**src/rtl/ahb_defs_pkg.sv**
```systemverilog
// Shared AHB-lite definitions: transfer type, burst and response encodings,
// and the burst-length lookup used by the arbiter beat counter.
package ahb_defs_pkg;

    typedef enum logic [1:0] {
        HTRANS_IDLE   = 2'b00,
        HTRANS_BUSY   = 2'b01,
        HTRANS_NONSEQ = 2'b10,
        HTRANS_SEQ    = 2'b11
    } htrans_e;

    typedef enum logic [2:0] {
        HBURST_SINGLE = 3'b000,
        HBURST_INCR   = 3'b001,
        HBURST_WRAP4  = 3'b010,
        HBURST_INCR4  = 3'b011,
        HBURST_WRAP8  = 3'b100,
        HBURST_INCR8  = 3'b101,
        HBURST_WRAP16 = 3'b110,
        HBURST_INCR16 = 3'b111
    } hburst_e;

    typedef enum logic [1:0] {
        HRESP_OKAY  = 2'b00,
        HRESP_ERROR = 2'b01,
        HRESP_RETRY = 2'b10,
        HRESP_SPLIT = 2'b11
    } hresp_e;

    localparam int BEAT_CNT_W = 4;

    // Beats remaining after the NONSEQ beat of a burst. SINGLE and
    // undefined-length INCR return 0.
    function automatic logic [BEAT_CNT_W-1:0] burst_beats_m1(input logic [2:0] hburst);
        logic [BEAT_CNT_W-1:0] beats;
        case (hburst)
            HBURST_WRAP4,  HBURST_INCR4:  beats = 4'd3;
            HBURST_WRAP8,  HBURST_INCR8:  beats = 4'd7;
            HBURST_WRAP16, HBURST_INCR16: beats = 4'd15;
            default:                      beats = 4'd0;
        endcase
        return beats;
    endfunction

endpackage

```
**src/rtl/ahb_bus_arbiter_if.sv**
```systemverilog
// Arbitration signal bundle between the bus masters and the AHB arbiter.
//   hbusreq / hlock : per-master request and locked-transfer request
//   htrans / hburst : muxed from the current address-phase owner
//   hready / hresp  : bus-wide completion and response
//   hgrant          : one-hot grant
//   hmaster         : address-phase owner index
//   hmaster_d       : data-phase owner index
//   hmastlock       : current address phase belongs to a locked sequence
// Modport master is the requesting side, modport slave is the arbiter.
interface ahb_bus_arbiter_if #(
    parameter int NUM_M = 2,
    parameter int MW    = 1
);
    logic [NUM_M-1:0] hbusreq;
    logic [NUM_M-1:0] hlock;
    logic [1:0]       htrans;
    logic [2:0]       hburst;
    logic             hready;
    logic [1:0]       hresp;
    logic [NUM_M-1:0] hgrant;
    logic [MW-1:0]    hmaster;
    logic [MW-1:0]    hmaster_d;
    logic             hmastlock;

    modport master (
        output hbusreq, hlock, htrans, hburst, hready, hresp,
        input  hgrant, hmaster, hmaster_d, hmastlock
    );

    modport slave (
        input  hbusreq, hlock, htrans, hburst, hready, hresp,
        output hgrant, hmaster, hmaster_d, hmastlock
    );
endinterface

```
**src/rtl/ahb_arb_pick.sv**
```systemverilog
// Combinational winner selection.
//   req   : request vector
//   ptr   : last owner (round-robin starts searching at ptr+1)
//   rr_en : 0 fixed priority (index 0 highest), 1 round-robin
//   idx   : winning index, vld : at least one request present
module ahb_arb_pick #(
    parameter int NUM_M = 2,
    parameter int MW    = 1
) (
    input  logic [NUM_M-1:0] req,
    input  logic [MW-1:0]    ptr,
    input  logic             rr_en,
    output logic [MW-1:0]    idx,
    output logic             vld
);

    // One extra bit so ptr + NUM_M cannot overflow before the wrap.
    logic [MW:0]   cand_w;
    logic [MW-1:0] cand;

    always_comb begin
        idx    = '0;
        vld    = 1'b0;
        cand_w = '0;
        cand   = '0;
        if (rr_en) begin
            for (int i = 1; i <= NUM_M; i++) begin
                cand_w = {1'b0, ptr} + (MW+1)'(i);
                if (cand_w >= (MW+1)'(NUM_M)) begin
                    cand_w = cand_w - (MW+1)'(NUM_M);
                end
                cand = cand_w[MW-1:0];
                if (!vld && req[cand]) begin
                    vld = 1'b1;
                    idx = cand;
                end
            end
        end else begin
            // Descending scan: the last hit is the lowest index.
            for (int i = NUM_M-1; i >= 0; i--) begin
                if (req[i]) begin
                    vld = 1'b1;
                    idx = MW'(i);
                end
            end
        end
    end

endmodule

```
**src/rtl/ahb_bus_arbiter.sv**
```systemverilog
// AHB-lite bus arbiter. Decides which master owns the shared address path
// and tracks the data-phase owner; the address/wdata muxes live outside.
// Bursts, locked sequences and wait states are never broken. Parks on
// DEFAULT_M when nobody requests.
//   hclk   : system clock
//   hreset : synchronous reset, active-high
//   bus    : arbitration bundle (slave modport), see ahb_bus_arbiter_if
module ahb_bus_arbiter
    import ahb_defs_pkg::*;
#(
    parameter int NUM_M     = 2,
    parameter int MW        = (NUM_M > 1) ? $clog2(NUM_M) : 1,
    parameter bit RR_EN     = 1'b0,
    parameter int DEFAULT_M = 0
) (
    input  logic            hclk,
    input  logic            hreset,
    ahb_bus_arbiter_if.slave bus
);

    localparam logic [MW-1:0]    DEF_IDX   = MW'(DEFAULT_M);
    localparam logic [NUM_M-1:0] DEF_GRANT = NUM_M'(1) << DEFAULT_M;

    logic [BEAT_CNT_W-1:0] beat_cnt;
    logic [BEAT_CNT_W-1:0] beat_cnt_nxt;
    logic                  lock_hold;
    logic                  lock_nxt;
    logic [MW-1:0]         hmaster_q;
    logic [MW-1:0]         hmaster_d_q;
    logic [NUM_M-1:0]      hgrant_q;
    logic [MW-1:0]         rr_ptr;
    logic [MW-1:0]         pick_idx;
    logic                  pick_vld;
    logic [MW-1:0]         winner;

    logic owner_req;
    logic owner_lock;
    logic nonseq_acc;
    logic seq_acc;
    logic idle_acc;
    logic err_acc;
    logic incr_hold;
    logic arb_ok;

    assign owner_req  = bus.hbusreq[hmaster_q];
    assign owner_lock = bus.hlock[hmaster_q];

    assign nonseq_acc = bus.hready & (bus.htrans == HTRANS_NONSEQ);
    assign seq_acc    = bus.hready & (bus.htrans == HTRANS_SEQ);
    assign idle_acc   = bus.hready & (bus.htrans == HTRANS_IDLE);
    assign err_acc    = bus.hready & (bus.hresp != HRESP_OKAY);

    // Undefined-length INCR runs as long as its owner keeps requesting.
    assign incr_hold  = (bus.hburst == HBURST_INCR) & (bus.htrans != HTRANS_IDLE) & owner_req;

    always_comb begin
        beat_cnt_nxt = beat_cnt;
        if (err_acc) begin
            beat_cnt_nxt = '0;
        end else if (nonseq_acc) begin
            beat_cnt_nxt = burst_beats_m1(bus.hburst);
        end else if (seq_acc && beat_cnt != '0) begin
            beat_cnt_nxt = beat_cnt - 4'd1;
        end
    end

    always_comb begin
        lock_nxt = lock_hold;
        if (err_acc) begin
            lock_nxt = 1'b0;
        end else if (nonseq_acc || seq_acc) begin
            lock_nxt = owner_lock;
        end else if (idle_acc && !owner_lock) begin
            lock_nxt = 1'b0;
        end
    end

    // Arbitrate on the post-edge counter and lock values: this keeps the
    // NONSEQ of a multi-beat burst and the first beat of a locked sequence
    // from handing the bus away, while the last SEQ (count 1 -> 0) and the
    // IDLE that drops HLOCK are arbitration points.
    assign arb_ok = err_acc |
                    (bus.hready & (beat_cnt_nxt == '0) & ~lock_nxt & ~incr_hold);

    ahb_arb_pick #(
        .NUM_M (NUM_M),
        .MW    (MW)
    ) u_pick (
        .req   (bus.hbusreq),
        .ptr   (rr_ptr),
        .rr_en (RR_EN),
        .idx   (pick_idx),
        .vld   (pick_vld)
    );

    assign winner = pick_vld ? pick_idx : DEF_IDX;

    always_ff @(posedge hclk) begin
        if (hreset) begin
            beat_cnt    <= '0;
            lock_hold   <= 1'b0;
            hmaster_q   <= DEF_IDX;
            hmaster_d_q <= DEF_IDX;
            hgrant_q    <= DEF_GRANT;
            rr_ptr      <= DEF_IDX;
        end else if (bus.hready) begin
            beat_cnt    <= beat_cnt_nxt;
            lock_hold   <= lock_nxt;
            hmaster_d_q <= hmaster_q;
            if (arb_ok) begin
                hmaster_q <= winner;
                hgrant_q  <= NUM_M'(1) << winner;
                if (RR_EN) begin
                    rr_ptr <= winner;
                end
            end
        end
    end

    assign bus.hmaster   = hmaster_q;
    assign bus.hmaster_d = hmaster_d_q;
    assign bus.hgrant    = hgrant_q;
    // Locked if the sequence is already held or the owner is requesting a
    // lock for the transfer it is presenting now.
    assign bus.hmastlock = (lock_hold | owner_lock) & (bus.htrans != HTRANS_IDLE);

endmodule
```
**src/flat_wrapper.sv**
```systemverilog
// flat-port wrapper written by rule: the top's interface ports become plain ports
module ahb_bus_arbiter_flat import ahb_defs_pkg::*;
#(
    parameter int NUM_M     = 2,
    parameter int MW        = (NUM_M > 1) ? $clog2(NUM_M) : 1,
    parameter bit RR_EN     = 1'b0,
    parameter int DEFAULT_M = 0
)
  (hclk, hreset, bus_hbusreq, bus_hlock, bus_htrans, bus_hburst, bus_hready, bus_hresp, bus_hgrant, bus_hmaster, bus_hmaster_d, bus_hmastlock);
  ahb_bus_arbiter_if #(.NUM_M(NUM_M), .MW(MW)) bus_i ();
  input  logic hclk;
  input  logic hreset;
  input wire logic [$bits(bus_i.hbusreq)-1:0] bus_hbusreq;
  input wire logic [$bits(bus_i.hlock)-1:0] bus_hlock;
  input wire logic [$bits(bus_i.htrans)-1:0] bus_htrans;
  input wire logic [$bits(bus_i.hburst)-1:0] bus_hburst;
  input wire logic [$bits(bus_i.hready)-1:0] bus_hready;
  input wire logic [$bits(bus_i.hresp)-1:0] bus_hresp;
  output wire logic [$bits(bus_i.hgrant)-1:0] bus_hgrant;
  output wire logic [$bits(bus_i.hmaster)-1:0] bus_hmaster;
  output wire logic [$bits(bus_i.hmaster_d)-1:0] bus_hmaster_d;
  output wire logic [$bits(bus_i.hmastlock)-1:0] bus_hmastlock;
  assign bus_i.hbusreq = bus_hbusreq;
  assign bus_i.hlock = bus_hlock;
  assign bus_i.htrans = bus_htrans;
  assign bus_i.hburst = bus_hburst;
  assign bus_i.hready = bus_hready;
  assign bus_i.hresp = bus_hresp;
  assign bus_hgrant = bus_i.hgrant;
  assign bus_hmaster = bus_i.hmaster;
  assign bus_hmaster_d = bus_i.hmaster_d;
  assign bus_hmastlock = bus_i.hmastlock;
  ahb_bus_arbiter #(.NUM_M(NUM_M), .MW(MW), .RR_EN(RR_EN), .DEFAULT_M(DEFAULT_M)) u_core (.hclk(hclk), .hreset(hreset), .bus(bus_i));
endmodule
```
**config.mk**
```make
export PLATFORM = asap7
export DESIGN_NAME = ahb_bus_arbiter_flat
export DESIGN_NICKNAME = d
export VERILOG_FILES = /design/src/rtl/ahb_defs_pkg.sv /design/src/rtl/ahb_bus_arbiter_if.sv /design/src/rtl/ahb_arb_pick.sv /design/src/rtl/ahb_bus_arbiter.sv /design/src/flat_wrapper.sv
export SDC_FILE = /design/constraint.sdc
export NUM_CORES = 1
export LEC_CHECK = 0
export BUFFER_PORTS_ARGS = -buffer_cell BUFx4_ASAP7_75t_R
export CELL_PAD_IN_SITES_DETAIL_PLACEMENT = 1
export CELL_PAD_IN_SITES_GLOBAL_PLACEMENT = 1
export CORE_MARGIN = 2
export CORE_UTILIZATION = 42
export CORNER = BC
export DETAILED_ROUTE_END_ITERATION = 12
export PLACE_DENSITY = 0.94
export SLEW_MARGIN = 20
export SYNTH_ARGS = -nofsm -noshare
export SYNTH_HDL_FRONTEND = slang
export SYNTH_SLANG_ARGS = --single-unit
export TNS_END_PERCENT = 20
```
**constraint.sdc**
```tcl
# times in ps, capacitances in fF
create_clock -name hclk -period 475 [get_ports hclk]
set_clock_uncertainty 15 [all_clocks]
set_input_delay 47.5 -clock hclk [delete_from_list [all_inputs] [get_ports hclk]]
set_output_delay 47.5 -clock hclk [all_outputs]
set_load 2 [all_outputs]
```
==> qor.csv, run 1 <==
metric;value;unit
status;finished, final reports clean;
Max clock buf depth;2;
Final setup viols;0;
final hold slack;20.5;ps
CTS tree;done;
vias in the first global route;781;
Worst Path Max Fanout;5;
commonest non-fill, non-tap cell in the layout;BUFx4;
GRT overflow;0;
min Tclk post-route;218;ps
Required @ worst endpoint;413;ps
Die Width;8.72;um
All-Layer GR Usage;3.71;%
PD cells;5400;nW/um2
CP Class;reg2out;
DRC;0;
Antenna Nets Post-Route;0;
Finished Core Util;60.1;%
Core Rows;16;
most frequent cells in the layout;18 x BUFx4, 12 x INVx1, 8 x DFFHQNx1;
largest net degree at the start of global routing;17;
Routed WL;221;um
Ports;19;
H-tree levels;1;
Initial Utilization;46.7;%
clock sink count;8;
# fillers;167;
Tightest Pin Transition;39.9;ps
post-CTS setup buffers;0;
Seq/Total Area, Yosys;24.9;%
synthesized netlist cell count;79;
Inserted Diodes;0;
pre-CTS setup slack;245;ps
Hold Path Depth;2;
Mean Syn Cell Area;0.119;um2
drt wl/cell;1.71;um
DR vias;763;
share of post-route cells with drive strength above 1;45.4;%
Multi-input gate area;6.21;um2
Final Hold Fails;0;
Worst-Skew Late Latency;27;ps
Mapped Area;9.38;um2
Die ar.;76.1;um2
Pleak;0.00769;uW
Synth cell types;29;
Yosys top cell area share;24.9;%
Relative slew margins;87.5;%
ranking of synthesized cells by area;DFFHQNx1 25%, OA211x2 7.5%, AO221x1 6.2%, INVx1 5.6%, NOR2x1 4.7%;
RD Place Congestion;0.508;
clock-pin slew on the worst setup and hold paths;11;ps
root buffer cell;BUFx2;
vias per cell;5.91;
hpwl dp;196;um
post-place instance area;11.8;um2
R2R setup slack;271;ps
Synth Net Count;93;
Max VDD drop;1.64;mV
R2R depth;6;
Crit. End Element;output pin;
Startpoint Class;flop;
Worst Hold Class;in2reg;
total number of yosys warnings;1;
post-CTS sizing;0;
min-delay src;hreset;
setup TNS;0;ps
drt pass-1 iters;2;
Hold-fix buffers, CTS;0;
synth-to-layout area growth;28.6;%
Seq. cell area;2.33;um2
Arr. time, crit path;155;ps
cell taking the most area after synthesis;DFFHQNx1;
period utilization;45.8;%
Reg-to-Reg Start;u_core.beat_cnt[1];
Hold EP;u_core.beat_cnt[0];
R2R Path End;u_core.bus.hgrant[0];
Final Slew Violations;0;
TritonCTS buffer count;3;
RSZ-0062 raised after global routing;false;
Die Y;8.72;um
first-pass GRT wire length;357;um
fin worst setup slack;257;ps
fmax;4600;MHz
fin area;12.1;um2
IO Port Bufs;18;
CORE AREA;20.1;um2
fin nets;113;
synthesis-stage register bit count;8;
Max Cap Viol;0;
1st-iter DRT viols;41;
-- critical path, stage by stage (launching register included) --
cell,delay (ps)
DFFHQNx1,48
INVx1,19
AO21x1,21
OA22x2,19
BUFx4,19
-- cells by family after synthesis --
group / after synthesis / share of synthesized area (%)
flops: 8 / 24.9
compound gates: 26 / 33.9
buf+inv: 15 / 8.86
simple gates: 30 / 32.3
-- through the flow --
stage	instances	power, uW
detailed placement	126	49.2
floorplan	79	41.6
CTS	129	65.3
global route	129	67.3
global placement	126	48.8
finish	129	65.1
-- state kept, by name (all words and copies together) (netlist names) --
register / flops
u_core.beat_cnt: 4
u_core.lock_hold: 1
u_core.bus.hgrant: 1
u_core.bus.hmaster_d: 1
u_core.bus.hmaster: 1
-- layout make-up --
cell class | instances | share of cell area [%]
Multi-Input combinational cell | 56 | 51.5
Clock buffer | 3 | 1.81
Tap cell | 32 | 7.74
Sequential cell | 8 | 19.3
Timing Repair Buffer | 18 | 15.2
Inverter | 12 | 4.35
-- where the power goes --
| group | internal, uW | leakage (uW) | switching (uW) |
|---|---|---|---|
| Clock | 8.44 | 0.000130 | 8.25 |
| Combinational | 11.3 | 0.00628 | 9.54 |
| Sequential | 26.7 | 0.00127 | 0.904 |
-- synthesized netlist by cell type (all sizes together) --
| library cell | instances |
|---|---|
| AND2 | 5 |
| AND3 | 4 |
| AND4 | 2 |
| AO21 | 4 |
| AO22 | 1 |
| AO221 | 5 |
| AOI21 | 1 |
| AOI211 | 1 |
| AOI22 | 1 |
| BUF | 3 |
| DFFHQN | 8 |
| INV | 12 |
| NAND2 | 4 |
| NOR2 | 5 |
| NOR3 | 1 |
| OA21 | 4 |
| OA211 | 6 |
| OA22 | 1 |
| OAI21 | 1 |
| OAI22 | 1 |
| OR2 | 4 |
| OR3 | 4 |
| OR4 | 1 |
-- layer usage --
layer / wire (um) / vias up / GRT usage (%)
M7: 0 / - / 0
M6: 0 / 0 / 0
M5: 12 / 0 / 2.25
M4: 23 / 10 / 2.06
M3: 108 / 42 / 7.47
M2: 77 / 392 / 6.39
M1: - / 319 / -
-- worst max path at each step --
| stage | start | to | cells past startpoint |
|---|---|---|---|
| 2_1_floorplan | bus_hresp[0] | u_core.bus.hgrant[0] | 7 |
| 3_3_place_gp | bus_hready | u_core.bus.hgrant[0] | 7 |
| 3_5_place_dp | bus_hready | u_core.bus.hgrant[0] | 7 |
| 4_1_cts | u_core.bus.hmaster | bus_hmastlock | 4 |
| 5_1_grt | u_core.bus.hmaster | bus_hmastlock | 4 |
| 6_report | u_core.bus.hmaster | bus_hmastlock | 4 |
No activity file was read; power rests on OpenSTA's default activity.
==> run 2, diff against run 1 <==
--- a/config.mk
+++ b/config.mk
@@ -9,10 +9,10 @@
 export CELL_PAD_IN_SITES_DETAIL_PLACEMENT = 1
 export CELL_PAD_IN_SITES_GLOBAL_PLACEMENT = 1
 export CORE_MARGIN = 2
-export CORE_UTILIZATION = 42
+export CORE_UTILIZATION = 35
 export CORNER = BC
 export DETAILED_ROUTE_END_ITERATION = 12
-export PLACE_DENSITY = 0.94
+export PLACE_DENSITY = 0.85
 export SLEW_MARGIN = 20
 export SYNTH_ARGS = -nofsm -noshare
 export SYNTH_HDL_FRONTEND = slang
==> constraint.sdc (replaced) <==
# times in ps, capacitances in fF
create_clock -name hclk -period 190 [get_ports hclk]
set_clock_uncertainty 15 [all_clocks]
set_input_delay 19 -clock hclk [delete_from_list [all_inputs] [get_ports hclk]]
set_output_delay 19 -clock hclk [all_outputs]
set_load 2 [all_outputs]
==> qor.csv, run 2 (synthesis results as in run 1) <==
metric;value;unit
clock-pin slew on the worst setup and hold paths;13;ps
Power Total;174;uW
max FFs per register;4;
CP Class;reg2reg;
Reg-to-Reg Start;u_core.bus.hmaster;
Crit. End Element;flop;
Routed WL;255;um
Core Rows;18;
pre-CTS setup slack;-5.16;ps
R2R setup slack;-0.4;ps
Top reg by flops;u_core.beat_cnt;
Relative slew margins;89.2;%
Worst Hold Class;in2reg;
GRT overflow;0;
IO Port Bufs;18;
Max Cap Viol;0;
RD Place Congestion;0.503;
All-Layer GR Usage;3.92;%
period utilization;100;%
vias in the first global route;871;
Max VDD drop;3.78;mV
Reg power frac;39.2;%
hpwl dp;220;um
R2R depth;6;
RSZ-0062 raised after global routing;true;
DR vias;857;
Worst-Skew Late Latency;28;ps
Max clock buf depth;2;
largest net degree at the start of global routing;10;
fmax;5250;MHz
sw frac;29.6;%
Startpoint Class;flop;
PD cells;12800;nW/um2
min Tclk post-route;190;ps
Clk network pwr share;25.5;%
drt pass-1 iters;4;
Worst Path Max Fanout;4;
fin worst setup slack;-0.378;ps
1st-iter DRT viols;34;
Final Slew Violations;0;
internal power;122;uW
Final Hold Fails;0;
Die ar.;84.2;um2
Required @ worst endpoint;195;ps
Final setup viols;1;
Arr. time, crit path;196;ps
P_sw;51.5;uW
Logic pwr share;35.3;%
Ports;19;
H-tree levels;1;
status;finished, violations left;
Initial Utilization;38.0;%
CORE AREA;24.7;um2
drt wl/cell;1.71;um
Antenna Nets Post-Route;0;
CTS tree;done;
synth-to-layout area growth;44.8;%
Die Width;9.18;um
Hold Path Depth;3;
crit path from;u_core.bus.hmaster;
failing checks;negative setup slack;
DRC;0;
share of post-route cells with drive strength above 1;53.1;%
# fillers;190;
clock sink count;8;
commonest non-fill, non-tap cell in the layout;BUFx4;
final hold slack;0.853;ps
most frequent cells in the layout;17 x BUFx4, 15 x BUFx3, 12 x INVx1;
vias per cell;5.75;
Die Y;9.18;um
root buffer cell;BUFx2;
post-CTS setup buffers;0;
Pleak;0.00931;uW
first-pass GRT wire length;425;um
TritonCTS buffer count;3;
min-delay src;bus_hbusreq[0];
Inserted Diodes;0;
Tightest Pin Transition;34.5;ps
fin nets;129;
==> run 2: changes by cell type in the layout (fill, tap and decap cells not counted), sizes merged <==
cell	delta
BUF	+16
==> run 2: per-stage QoR <==
step	TNS (ps)	util, %	cell area (um2)	std cells
floorplan	-10.0	-	9.37	79
global placement	-1.90	53.8	13.3	145
detailed placement	-5.16	53.8	13.3	145
CTS	0	55.0	13.6	149
global route	-4.97	55.0	13.6	149
finish	-0.378	55.0	13.6	149
==> run 2: area by class of cell <==
cell class                 count  area (um2)  share of cell area (%)
clock buffer                   3       0.219                    1.61
inverter                      12       0.525                    3.87
timing repair buffer          34        3.24                    23.8
tap                           36        1.05                    7.73
sequential                     8        2.33                    17.2
multi-input combinational     56        6.21                    45.8
==> run 2: final timing paths <==
path / endpoint
setup / recovery: u_core.bus.hgrant[0]
hold / removal: u_core.bus.hmaster
setup reg to reg: u_core.bus.hgrant[0]
hold reg to reg: u_core.bus.hmaster_d
==> run 2: layer usage <==
| metal | GRT usage [%] | wire [um] | part of all wire (%) |
|---|---|---|---|
| M2 | 6.75 | 86 | 34 |
| M3 | 8.32 | 133 | 52 |
| M4 | 1.70 | 22 | 8.6 |
| M5 | 2.20 | 12 | 4.7 |
| M6 | 0 | 0 | 0 |
| M7 | 0 | 0 | 0 |
==> run 2: worst max-delay path, cell delays in order (launching register included) <==
cell,delay [ps]
DFFHQNx1,45
AND2x2,21
AO221x1,24
AO221x1,27
NOR3x2,13
AO221x1,20
OA21x2,16
==> run 2: power groups by stage <==
stage                     clock [uW]  sequential (uW)  combinational [uW]
after global routing            46.8             68.3                63.7
final                           44.3             68.2                61.3
after CTS                       44.5             68.2                61.6
after detailed placement           0             70.1                60.7
after global placement             0             70.0                59.6
after floorplan                    0             70.4                33.7
==> run 2: repair_timing <==
item                                    4_1_cts  5_1_grt
endpoints found under the hold margin         2        0
gates resized for setup                       1        0
gates cloned                                  0        0
hold buffers                                  1        0
pin swaps                                     3        0
endpoints found under the setup margin        2        3
==> run 3, diff against run 2 <==
--- a/config.mk
+++ b/config.mk
@@ -6,13 +6,11 @@
 export NUM_CORES = 1
 export LEC_CHECK = 0
 export BUFFER_PORTS_ARGS = -buffer_cell BUFx4_ASAP7_75t_R
-export CELL_PAD_IN_SITES_DETAIL_PLACEMENT = 1
-export CELL_PAD_IN_SITES_GLOBAL_PLACEMENT = 1
 export CORE_MARGIN = 2
-export CORE_UTILIZATION = 35
+export CORE_UTILIZATION = 47
 export CORNER = BC
 export DETAILED_ROUTE_END_ITERATION = 12
-export PLACE_DENSITY = 0.85
+export PLACE_DENSITY = 0.87
 export SLEW_MARGIN = 20
 export SYNTH_ARGS = -nofsm -noshare
 export SYNTH_HDL_FRONTEND = slang
==> qor.csv, run 3 (synthesis results as in run 1) <==
metric;value;unit
P_sw;49.9;uW
failing checks;negative setup slack;
Required @ worst endpoint;197;ps
fin nets;129;
fmax;5260;MHz
Core Rows;15;
Top reg by flops;u_core.beat_cnt;
Antenna Nets Post-Route;0;
Logic pwr share;35.6;%
largest net degree at the start of global routing;14;
first-pass GRT wire length;350;um
drt pass-1 iters;4;
Die ar.;71.7;um2
Crit. End Element;flop;
Die Width;8.47;um
share of post-route cells with drive strength above 1;53.1;%
Initial Utilization;52.9;%
Final Hold Fails;0;
Routed M2 length;81;um
setup TNS;-0.111;ps
CTS tree;done;
vias in the first global route;824;
post-place instance area;12.9;um2
CORE AREA;17.7;um2
Bufs and invs on worst path;0;
Max clock buf depth;2;
Final setup viols;1;
CP max-delay cell;DFFHQNx1;
RD Place Congestion;0.536;
min Tclk post-route;190;ps
Inserted Diodes;0;
CP Class;reg2reg;
sw frac;28.8;%
R2R depth;6;
vias per cell;5.95;
Reg power frac;39.5;%
hpwl dp;189;um
Clk network pwr share;24.9;%
H-tree levels;1;
IO Port Bufs;18;
1st-iter DRT viols;22;
Tightest Pin Transition;30.5;ps
Arr. time, crit path;197;ps
period utilization;100;%
RSZ-0062 raised after global routing;true;
WL M4;24;um
M3 WL;100;um
All-Layer GR Usage;4.00;%
Worst Path Max Fanout;4;
GRT overflow;0;
Worst Hold Class;in2reg;
Worst-Skew Late Latency;28;ps
Final Slew Violations;0;
total stage count of the critical path;6;
max incr delay on CP;45;ps
Hold Path Depth;3;
final hold slack;2.19;ps
DR vias;851;
TritonCTS buffer count;3;
internal power;123;uW
drt wl/cell;1.55;um
Max VDD drop;3.70;mV
critical-path cell list;AND2x2, AO221x1, AO221x1, NOR3x2, AO221x1, OA21x2;
most frequent cells in the layout;17 x BUFx4, 14 x BUFx3, 12 x INVx1;
Ports;19;
status;finished, violations left;
fin area;13.4;um2
clock sink count;8;
root buffer cell;BUFx2;
Relative slew margins;90.5;%
synth-to-layout area growth;43.1;%
Top delay family on crit path;compound AO/OA/AOI/OAI gates;
Routed WL;221;um
CP dominant cell by count;AO221x1;
max FFs per register;4;
PD cells;12900;nW/um2
Startpoint Class;flop;
fin worst setup slack;-0.111;ps
clock-pin slew on the worst setup and hold paths;12;ps
Max Cap Viol;0;
commonest non-fill, non-tap cell in the layout;BUFx4;
Pleak;0.00926;uW
Die Y;8.47;um
DRC;0;
[run 3: cell count changes in the layout (fill, tap and decap cells not counted)]
cell	before	now
BUFx4f	1	0
BUFx3	15	14
BUFx2	4	5
BUFx6f	0	1
[run 3: area by class of cell]
type,count,area (um2)
multi-input combinational,56,6.21
fill,92,4.30
timing repair buffer,34,3.25
sequential,8,2.33
tap,30,0.875
inverter,12,0.525
clock buffer,3,0.219
[run 3: through the flow]
stage	worst slack (ps)	std cells	util [%]	power, uW
CTS	0.0110	141	74.6	172
detailed placement	-6.66	137	72.9	129
global placement	-2.83	137	72.9	128
global route	-3.93	143	75.7	180
finish	-0.111	143	75.7	173
floorplan	-8.04	79	-	104
[run 3: power by group through the flow]
stage	Sequential [uW]	Clock (uW)	Combinational [uW]
finish	68.4	43.2	61.6
global route	68.4	47.5	63.9
CTS	68.3	43.9	59.7
detailed placement	70.1	0	59.2
global placement	70.1	0	58.3
floorplan	70.4	0	33.7
[run 3: path summary, 6_finish.rpt]
check / slack (ps) / to / startpoint
worst min register to register: 37 / u_core.bus.hmaster_d / u_core.bus.hmaster_d
worst max-delay path: -0.1 / u_core.bus.hgrant[0] / u_core.bus.hmaster
worst max register to register: -0.1 / u_core.bus.hgrant[0] / u_core.bus.hmaster
worst min-delay path: 2 / u_core.beat_cnt[0] / hreset
[run 3: routing by layer]
metal | GRT usage (%) | part of all wire, % | vias to the layer above
M1 | - | - | 351
M2 | 6.73 | 37 | 446
M3 | 7.97 | 45 | 45
M4 | 2.07 | 11 | 9
M5 | 2.93 | 6.3 | 0
M6 | 0 | 0 | 0
M7 | 0 | 0 | -
[run 3: worst min-delay path, cell delays in order]
cell and delay [ps]:
BUFx2 10, BUFx4 18, NOR2x1 8
[run 3: what timing repair did]
item,in CTS,in global routing
pin swaps,1,6
endpoints found under the setup margin,1,2
setup buffers,0,1
resized for setup,0,2
hold endpoints to repair,2,1
hold buffers,1,1
